File: src/rtl/dlatch_write_sequencer.sv
// dlatch_write_sequencer
//   Drives the D and En inputs of a bank of D latches. A word is accepted
//   over a valid/ready handshake. It is then presented on latch_d, and
//   latch_en is pulsed with setup and hold margins counted in clock cycles.
//   Finally the latch Q outputs are read back and compared with latch_d.
//
//   Handshake: a request transfers on a rising edge where req_valid and
//   req_ready are both 1. req_ready is 1 only in IDLE. Outside IDLE,
//   req_valid and req_data are ignored.
//
// Ports
//   clk        clock, rising edge
//   rst_n      asynchronous active-low reset
//   req_valid  request offered
//   req_ready  sequencer idle, request can be accepted
//   req_data   word to write
//   latch_d    latch bank D inputs
//   latch_en   latch bank En input, decoded from the one-hot state
//   latch_q    latch bank Q outputs (readback)
//   done       one-cycle pulse when a sequence completes
//   err        pulses with done when latch_q != latch_d
//   fsm_state  one-hot state register, for observation
module dlatch_write_sequencer #(
    parameter int WIDTH = 8,
    parameter int SETUP = 1,
    parameter int PULSE = 2,
    parameter int HOLD  = 1
) (
    input  logic             clk,
    input  logic             rst_n,
    input  logic             req_valid,
    output logic             req_ready,
    input  logic [WIDTH-1:0] req_data,
    output logic [WIDTH-1:0] latch_d,
    output logic             latch_en,
    input  logic [WIDTH-1:0] latch_q,
    output logic             done,
    output logic             err,
    output logic [4:0]       fsm_state
);

    localparam int MAXP = (SETUP > PULSE) ? ((SETUP > HOLD) ? SETUP : HOLD)
                                          : ((PULSE > HOLD) ? PULSE : HOLD);
    localparam int CW   = $clog2(MAXP + 1);

    typedef enum logic [4:0] {
        S_IDLE  = 5'b00001,
        S_SETUP = 5'b00010,
        S_PULSE = 5'b00100,
        S_HOLD  = 5'b01000,
        S_CHECK = 5'b10000
    } state_t;

    state_t            state;
    state_t            state_next;
    logic [CW-1:0]     cnt;
    logic [CW-1:0]     cnt_next;
    logic [WIDTH-1:0]  d_next;

    always_ff @(posedge clk or negedge rst_n) begin
        if (!rst_n) begin
            state   <= S_IDLE;
            cnt     <= '0;
            latch_d <= '0;
        end else begin
            state   <= state_next;
            cnt     <= cnt_next;
            latch_d <= d_next;
        end
    end

    // Each phase loads cnt with its length minus one on entry. The phase
    // ends in the cycle where cnt reads zero, so a length of 1 gives a
    // single-cycle phase.
    always_comb begin
        state_next = state;
        cnt_next   = cnt;
        d_next     = latch_d;
        case (state)
            S_IDLE: begin
                if (req_valid) begin
                    d_next     = req_data;
                    cnt_next   = CW'(SETUP - 1);
                    state_next = S_SETUP;
                end
            end
            S_SETUP: begin
                if (cnt == '0) begin
                    cnt_next   = CW'(PULSE - 1);
                    state_next = S_PULSE;
                end else begin
                    cnt_next = cnt - 1'b1;
                end
            end
            S_PULSE: begin
                if (cnt == '0) begin
                    cnt_next   = CW'(HOLD - 1);
                    state_next = S_HOLD;
                end else begin
                    cnt_next = cnt - 1'b1;
                end
            end
            S_HOLD: begin
                if (cnt == '0) begin
                    state_next = S_CHECK;
                end else begin
                    cnt_next = cnt - 1'b1;
                end
            end
            S_CHECK: begin
                state_next = S_IDLE;
            end
            default: begin
                state_next = S_IDLE;
            end
        endcase
    end

    // Outputs are single-bit decodes of the one-hot register. This keeps
    // latch_en free of decode glitches, and reset clears it at once.
    assign req_ready = state[0];
    assign latch_en  = state[2];
    assign done      = state[4];
    // The latch outputs have settled by CHECK, so they are compared only
    // there.
    assign err       = state[4] & (latch_q != latch_d);
    assign fsm_state = state;

endmodule

File: config.mk
export PLATFORM = asap7
export DESIGN_NAME = dlatch_write_sequencer
export DESIGN_NICKNAME = d
export VERILOG_FILES = /design/src/rtl/dlatch_write_sequencer.sv
export SDC_FILE = /design/constraint.sdc
export NUM_CORES = 1
export LEC_CHECK = 0
export ABC_AREA = 0
export BUFFER_PORTS_ARGS = -buffer_cell BUFx2_ASAP7_75t_R
export CORE_AREA = 1.2 1.2 7.3 9.8
export CORNER = BC
export DETAILED_ROUTE_END_ITERATION = 6
export DIE_AREA = 0 0 8.5 11
export GPL_ROUTABILITY_DRIVEN = 0
export PLACE_DENSITY_LB_ADDON = 0.1
export SYNTH_ARGS = -nofsm -noshare
export SYNTH_HDL_FRONTEND = slang
export SYNTH_SLANG_ARGS = --single-unit
export TNS_END_PERCENT = 20
File: constraint.sdc
# times in ps, capacitances in fF
create_clock -name clk -period 279 [get_ports clk]
set_input_delay 27.9 -clock clk [delete_from_list [all_inputs] [get_ports clk]]
set_output_delay 27.9 -clock clk [all_outputs]
set_load 2 [all_outputs]
# Word level (Yosys, flattened, before mapping)
# Cells that the tools add are included.
# totals
out_inout_bits,17
inputBits,19
register_bits,15
# op_classes
n_mux,10
eq_ne,10
addsub,1
reduce_logical,5
n_bitwise,1
# ops
operator,n
5-bit two-way mux,4
5-bit one-hot mux with 4 select lines,1
2-bit inequality test (second input constant),5
2-bit two-way mux,4
8-bit inequality test,1
2-bit one-hot mux with 4 select lines,1
5-bit by 1-bit == test with 1-bit output (second input constant),1
5-bit by 2-bit == test with 1-bit output (second input constant),1
5-bit by 3-bit == test with 1-bit output (second input constant),1
5-bit by 4-bit == test with 1-bit output (second input constant),1
4-bit AND reduction,1
4-bit nonzero test,1
3-bit AND reduction,1
2-bit zero test,1
2-bit AND reduction,1
2-bit by 1-bit subtractor with 2-bit output (second input constant),1
1-bit AND,1

# Depth between registers and ports, before layout
# Gate-level depths: netlist of the first run.
# logic_depth
ltp_word,3
mapped_depth,6
depth_no_buf,4

# Least setup slack after synthesis of the first run
# Ideal clock, no wire load.
# synth_timing
path_kind,register to register
from,register state[1] (netlist: fsm_state[1])
to,register latch_d[0]
path_stages_with_launch,7
setup_time_ps,5.2
path_slack_ps,119.8
required_time_ps,273.8
synth_period_minus_slack_ps,159.2
arrival_time_ps,154.0
n_path_buf,2
cell_sequence,DFFASRHQNx1 -> AND4x1 -> AND3x1 -> BUFx6f -> BUFx12f -> NOR2x1 -> AO21x2
# synth_via
elab_chain_cells,2
# synth_rtl
item,line_no,rtl
"start, declared",54,state_t state;
"start signal, assigned",66,state <= state_next;
5-bit by 1-bit == test with 1-bit output,79,case (state)
2-bit AND reduction (no source line),--,
"end signal, assigned",68,latch_d <= d_next;
"end, declared",34,"output logic [WIDTH-1:0] latch_d,"
# Every way passes these cells.
# A chain may end at the register's enable or synchronous reset.

# Final worst setup path of the first run
# Same ends and word-level chain as after synthesis.

==> run_results.csv, run 1 <==
group,metric,value,unit
power_and_ir_drop,p_int,0.257,mW
power_and_ir_drop,p_sw,0.164,mW
synth,synth_comb_area_leader,"simple AND/OR/NAND/NOR gates",
die,num_io_pins,36,
clock_network,cts_tree,"built",
timing,setup_viol,0,
setup_path,r2r_slack,80,ps
die,fp.coreArea,50.6,um^2
clock_network,clk_latency,31,ps
timing,period_share,71.2,%
timing,slew_violations,0,
synth,synthXorXnorAreaFrac,11.7,%
timing,whs,7.22,ps
synth,yosys-top-cells-count,"INVx1 (16), DFFASRHQNx1 (15), AO21x1 (11)",
synth,yosysSeqAreaShare,46.3,%
drt,via_per_inst,4.47,
synth,yosysTopAreaCell,"DFFASRHQNx1",
drt,wl,252,um
synth,synthSimpleGateAreaFrac,18.9,%
synth,synth_compound_area_share,12.0,%
clock_network,htreeDepth,1,
setup_path,cp-start-kind,"flop",
place,placedInstanceArea,16.6,um^2
worst_hold_path,hp-class,"in -> reg",
clock_network,cts_buffer_depth,2,
cells_and_area,fillers,273,
run,drv_cap,0,
setup_path,critical_path_class,"reg -> reg",
timing,fin_setup_tns,0,ps
synth,synth_top_area_share,46.3,%
setup_path,r2r-start,"fsm_state[1]",
synth,synth_seq_cells,15,
synth,synth_area_leaders,"DFFASRHQNx1 (46%), XNOR2x2 (10%), AO21x1 (7.8%), INVx1 (5.7%), NOR2x1 (5.7%)",
grt,grt_max_degree,19,
clock_network,numCtsBuffers,3,
clock_network,clk_pin_slew,19,ps
synth,async_reset_ff_share,100,%
synth,post_synth.cell_area_avg,0.146,um^2
timing,hold_violations,0,
setup_path,rr_endpoint,"latch_d[0]",
drt,drtAntennaViolNets,0,
grt,first_global_vias,888,
power_and_ir_drop,peakVddDrop,0.00236,V
run_status,status,"finished, final reports clean",
setup_path,reg2reg_depth,3,
power_and_ir_drop,comb_power_share,52.4,%
timing,slew_headroom,60.9,%
timing,max_clock_freq,5.03,GHz
worst_hold_path,min_to,"latch_d[1]",
drt,drt-pass1-iter-count,2,
timing,rsz0062_at_grt,"false",
setup_path,cp_data_required_time,297,ps
drt,vias,871,
place,dpl.hpwl,203,um
grt,grt_pass1_wl,396,um
cells_and_area,drive_above_1_share,44.4,%
synth,yosys.area_share.adder,0,%
setup_path,cp_max_fo,18,
timing,finClkSkew,2.28,ps
drt,drc_errors,0,
clock_network,cts.sinks,15,
synth,ys.warnings.count,1,
die,die_area,93.5,um^2
cells_and_area,fin_nets,153,
power_and_ir_drop,power_frac_clock,10.6,%
synth,syn_inst,84,
drt,drt_iter0_drc,16,
power_and_ir_drop,sequentialPowerShare,37.0,%
synth,synth_area,12.3,um^2
timing,layout_min_cycle_time,199,ps
die,initial_core_util,24.3,%
cells_and_area,syn_to_final_growth,38.3,%
worst_hold_path,whs_path_depth,2,
synth,synthDistinctLibCells,20,
synth,synthFlopType,"DFFASRHQNx1",
die,fp-row-count,31,
grt,track_usage,3.47,%
die,die_w,8.50,um
synth,synth_most_common_cell,"INVx1",
grt,grt_overflow_total,0,
worst_hold_path,worstHoldStart,"req_data[1]",
setup_path,crit_arrival,217,ps
cells_and_area,n_antenna_cell,0,
power_and_ir_drop,power_density,24700,nW/um^2
cells_and_area,fin_area,17.0,um^2
setup_path,crit_path_end_kind,"flop",
power_and_ir_drop,switching_share,38.9,%
clock_network,cts_root_buf,"BUFx2",
timing,max_slew.worst_pin.slew,125,ps
drt,wl_per_cell,1.29,um
place,io_buffer_count,35,
die,die_h,11,um
power_and_ir_drop,leakage,7.89,nW
==> flip-flops by register name (all words and copies together) (netlist names) <==
name / cells
cnt: 2
fsm_state: 5
latch_d: 8
==> layout make-up <==
class / count / area [um^2] / area share (%)
Clock buffer: 4 / 0.292 / 1.72
Inverter: 16 / 0.700 / 4.12
Multi-Input combinational cell: 47 / 5.23 / 30.8
Sequential cell: 15 / 5.69 / 33.4
Tap cell: 62 / 1.81 / 10.6
Tie cell: 15 / 0.656 / 3.86
Timing Repair Buffer: 36 / 2.62 / 15.4
==> layer usage <==
| metal | wire length (um) | GRT usage (%) | up-vias |
|---|---|---|---|
| M1 | - | - | 349 |
| M2 | 91 | 6.35 | 455 |
| M3 | 119 | 6.87 | 44 |
| M4 | 23 | 1.46 | 23 |
| M5 | 18 | 2.33 | 0 |
| M6 | 0 | 0 | 0 |
| M7 | 0 | 0 | - |
==> power groups by stage <==
stage          logic, mW  registers, mW  clock network [mW]
2_1_floorplan      0.189          0.154                   0
3_3_place_gp       0.223          0.159                   0
3_5_place_dp       0.223          0.158                   0
4_1_cts            0.224          0.156              0.0468
5_1_grt            0.233          0.159              0.0496
6_report           0.221          0.156              0.0445
==> what timing repair did <==
item / CTS / global route
hold buffers: 1 / 0
setup buffers: 0 / 0
endpoints found under the hold margin: 5 / 0
resized for setup: 0 / 0
==> worst max path at each step <==
stage / startpoint / slack (ps) / depth (start not counted) / end
after CTS: latch_d[1] / 78 / 4 / err
after global routing: latch_d[1] / 73 / 4 / err
final: fsm_state[1] / 80 / 3 / latch_d[0]
after floorplan: fsm_state[1] / 120 / 6 / latch_d[0]
after global placement: fsm_state[1] / 84 / 4 / cnt[1]
after detailed placement: fsm_state[1] / 83 / 4 / cnt[1]
==> critical path: stages (launching register included) <==
cell,delay (ps)
DFFASRHQNx1,57
AND4x1,27
AND3x1,68
AO21x2,30
==> cell families (layout without fill, tap and decap cells) <==
kind of cell              after synthesis  count (layout)
and+or+nand+nor                        22              22
xor gates and xnor gates                9               9
other                                   1              15
buffers and inverters                  21              56
DFF                                    15              15
AOI/OAI and AO/OA                      16              16
==> placed cells by master, fill, tap and decap left out <==
master       count
AND2x2           1
AND3x1           3
AND4x1           1
AND4x2           3
AND5x1           2
AO21x1          11
AO21x2           1
BUFx2           40
DFFASRHQNx1     15
INVx1           16
NAND2x1          1
NOR2x1           8
NOR3x2           1
OA21x2           4
OR4x1            2
TIEHIx1         15
XNOR2x2          8
XOR2x2           1
==> through the flow <==
stage	setup slack [ps]	power (mW)	utilization (%)	instances
after detailed placement	83.4	0.381	32.9	190
after CTS	77.7	0.427	33.6	195
final	80.2	0.421	33.6	195
after global placement	84.2	0.382	32.9	190
after floorplan	120	0.343	-	98
after global routing	73.1	0.441	33.6	195
Power figures use the tool's default switching activity.
==> run 2, diff against run 1 <==
==> constraint.sdc (replaced) <==
# times in ps, capacitances in fF
create_clock -name clk -period 200 [get_ports clk]
set_input_delay 20 -clock clk [delete_from_list [all_inputs] [get_ports clk]]
set_output_delay 20 -clock clk [all_outputs]
set_load 2 [all_outputs]
==> run_results.csv, run 2 (same netlist as run 1, synthesis figures left out) <==
group,metric,value,unit
run_status,status,"finished, final reports clean",
power_and_ir_drop,peakVddDrop,0.00393,V
setup_path,r2r_slack,28,ps
drt,vias,933,
die,num_io_pins,36,
drt,drc_errors,0,
clock_network,clk_pin_slew,20,ps
setup_path,cp_max_fo,3,
timing,period_share,95.9,%
power_and_ir_drop,totalPowerFinal,0.599,mW
grt,grt_max_degree,17,
setup_path,critical_path_class,"reg -> out",
timing,layout_min_cycle_time,192,ps
timing,finClkSkew,1.97,ps
drt,drtAntennaViolNets,0,
timing,slew_violations,0,
cells_and_area,max_flop_register,"latch_d",
grt,first_global_vias,964,
drt,drt-pass1-iter-count,2,
clock_network,htreeDepth,1,
timing,slew_headroom,83.9,%
clock_network,cts.sinks,15,
die,die_area,93.5,um^2
setup_path,crit_arrival,172,ps
run,drv_cap,0,
drt,dr_wl_m4,23,um
cells_and_area,fillers,270,
clock_network,cts_buffer_depth,2,
cells_and_area,largest_reg_flops,8,
cells_and_area,final_cell_mix,"BUFx2 (48), INVx1 (16), DFFASRHQNx1 (15), TIEHIx1 (15), AO21x1 (11)",
clock_network,cts_root_buf,"BUFx2",
cells_and_area,drive_above_1_share,47.9,%
die,fp-row-count,31,
place,io_buffer_count,35,
drt,wl_m3,116,um
die,die_h,11,um
clock_network,cts_resized,0,
timing,rsz0062_at_grt,"false",
timing,fin_setup_tns,0,ps
die,fp.coreArea,50.6,um^2
drt,via_per_inst,4.57,
timing,setup_viol,0,
place,dpl.hpwl,210,um
clock_network,cts_tree,"built",
die,die_w,8.50,um
worst_hold_path,hp-class,"in -> async",
drt,wl_per_cell,1.25,um
cells_and_area,syn_to_final_growth,44.2,%
drt,drt_iter0_drc,9,
grt,grt_pass1_wl,411,um
timing,max_clock_freq,5.21,GHz
power_and_ir_drop,leakage,8.37,nW
grt,grt_overflow_total,0,
grt,track_usage,3.54,%
cells_and_area,n_antenna_cell,0,
cells_and_area,final_common_cell,"BUFx2",
clock_network,postCtsSetupBuffers,0,
drt,wl_m2,96,um
setup_path,cp-start-kind,"flop",
clock_network,numCtsBuffers,3,
power_and_ir_drop,power_density,33800,nW/um^2
die,initial_core_util,24.3,%
cells_and_area,fin_nets,162,
setup_path,crit_path_end_kind,"primary output",
setup_path,cp_data_required_time,180,ps
drt,wl,256,um
clock_network,clk_latency,32,ps
timing,hold_violations,0,
timing,max_slew.worst_pin.slew,51.6,ps
## run 2: changes by cell type in the layout (fill, tap and decap cells not counted)
cell    delta
BUFx2      +8
BUFx6f     +1
## run 2: through the flow
stage               worst slack [ps]  cells  area, um^2  utilization, %  hold slack (ps)
finish                          8.20    204        17.7            35.0             2.42
global route                    1.13    204        17.7            35.0             2.54
CTS                             5.55    204        17.7            35.0             3.07
detailed placement              31.9    191        16.8            33.2             26.3
global placement                33.4    191        16.8            33.2             26.2
floorplan                       40.8     98        12.9               -            -5.79
## run 2: path summary, 6_finish.rpt
| check | from | end | cells past startpoint |
|---|---|---|---|
| worst max-delay path | latch_d[1] | err | 4 |
| worst min-delay path | rst_n | fsm_state[2] | 2 |
| worst max register to register | fsm_state[1] | latch_d[0] | 4 |
| worst min register to register | cnt[1] | cnt[1] | 2 |
| max in group asynchronous | rst_n | fsm_state[0] | 2 |
| min in group clk | req_data[3] | latch_d[3] | 3 |
## run 2: layer usage
layer	up-vias	part of all wire [%]	global-route usage, %
M3	55	45	6.90
M5	0	7.4	2.24
M6	0	0	0
M2	486	38	6.78
M4	25	9.0	1.46
M1	367	-	-
M7	-	0	0
## run 2: critical path: stages, from the launching register on
cell	delay [ps]
DFFASRHQNx1	52
XNOR2x2	29
OR4x1	27
OA21x2	17
BUFx2	15
## run 2: what timing repair did
item                       in CTS  in global routing
hold endpoints to repair       23                  0
hold buffers                    9                  0
setup endpoints to repair       0                  0
## run 2: cell type report
type / instances / area (um^2) / share of cell area, %
Clock buffer: 4 / 0.292 / 1.64
Multi-Input combinational cell: 47 / 5.23 / 29.5
Inverter: 16 / 0.700 / 3.95
Timing Repair Buffer: 45 / 3.35 / 18.9
Tie cell: 15 / 0.656 / 3.70
Sequential cell: 15 / 5.69 / 32.1
Tap cell: 62 / 1.81 / 10.2
## run 2: report_power, final
group          internal, mW  switching, mW  total (mW)
registers             0.163         0.0543       0.217
clock network        0.0267         0.0362      0.0629
logic                 0.175          0.144       0.319
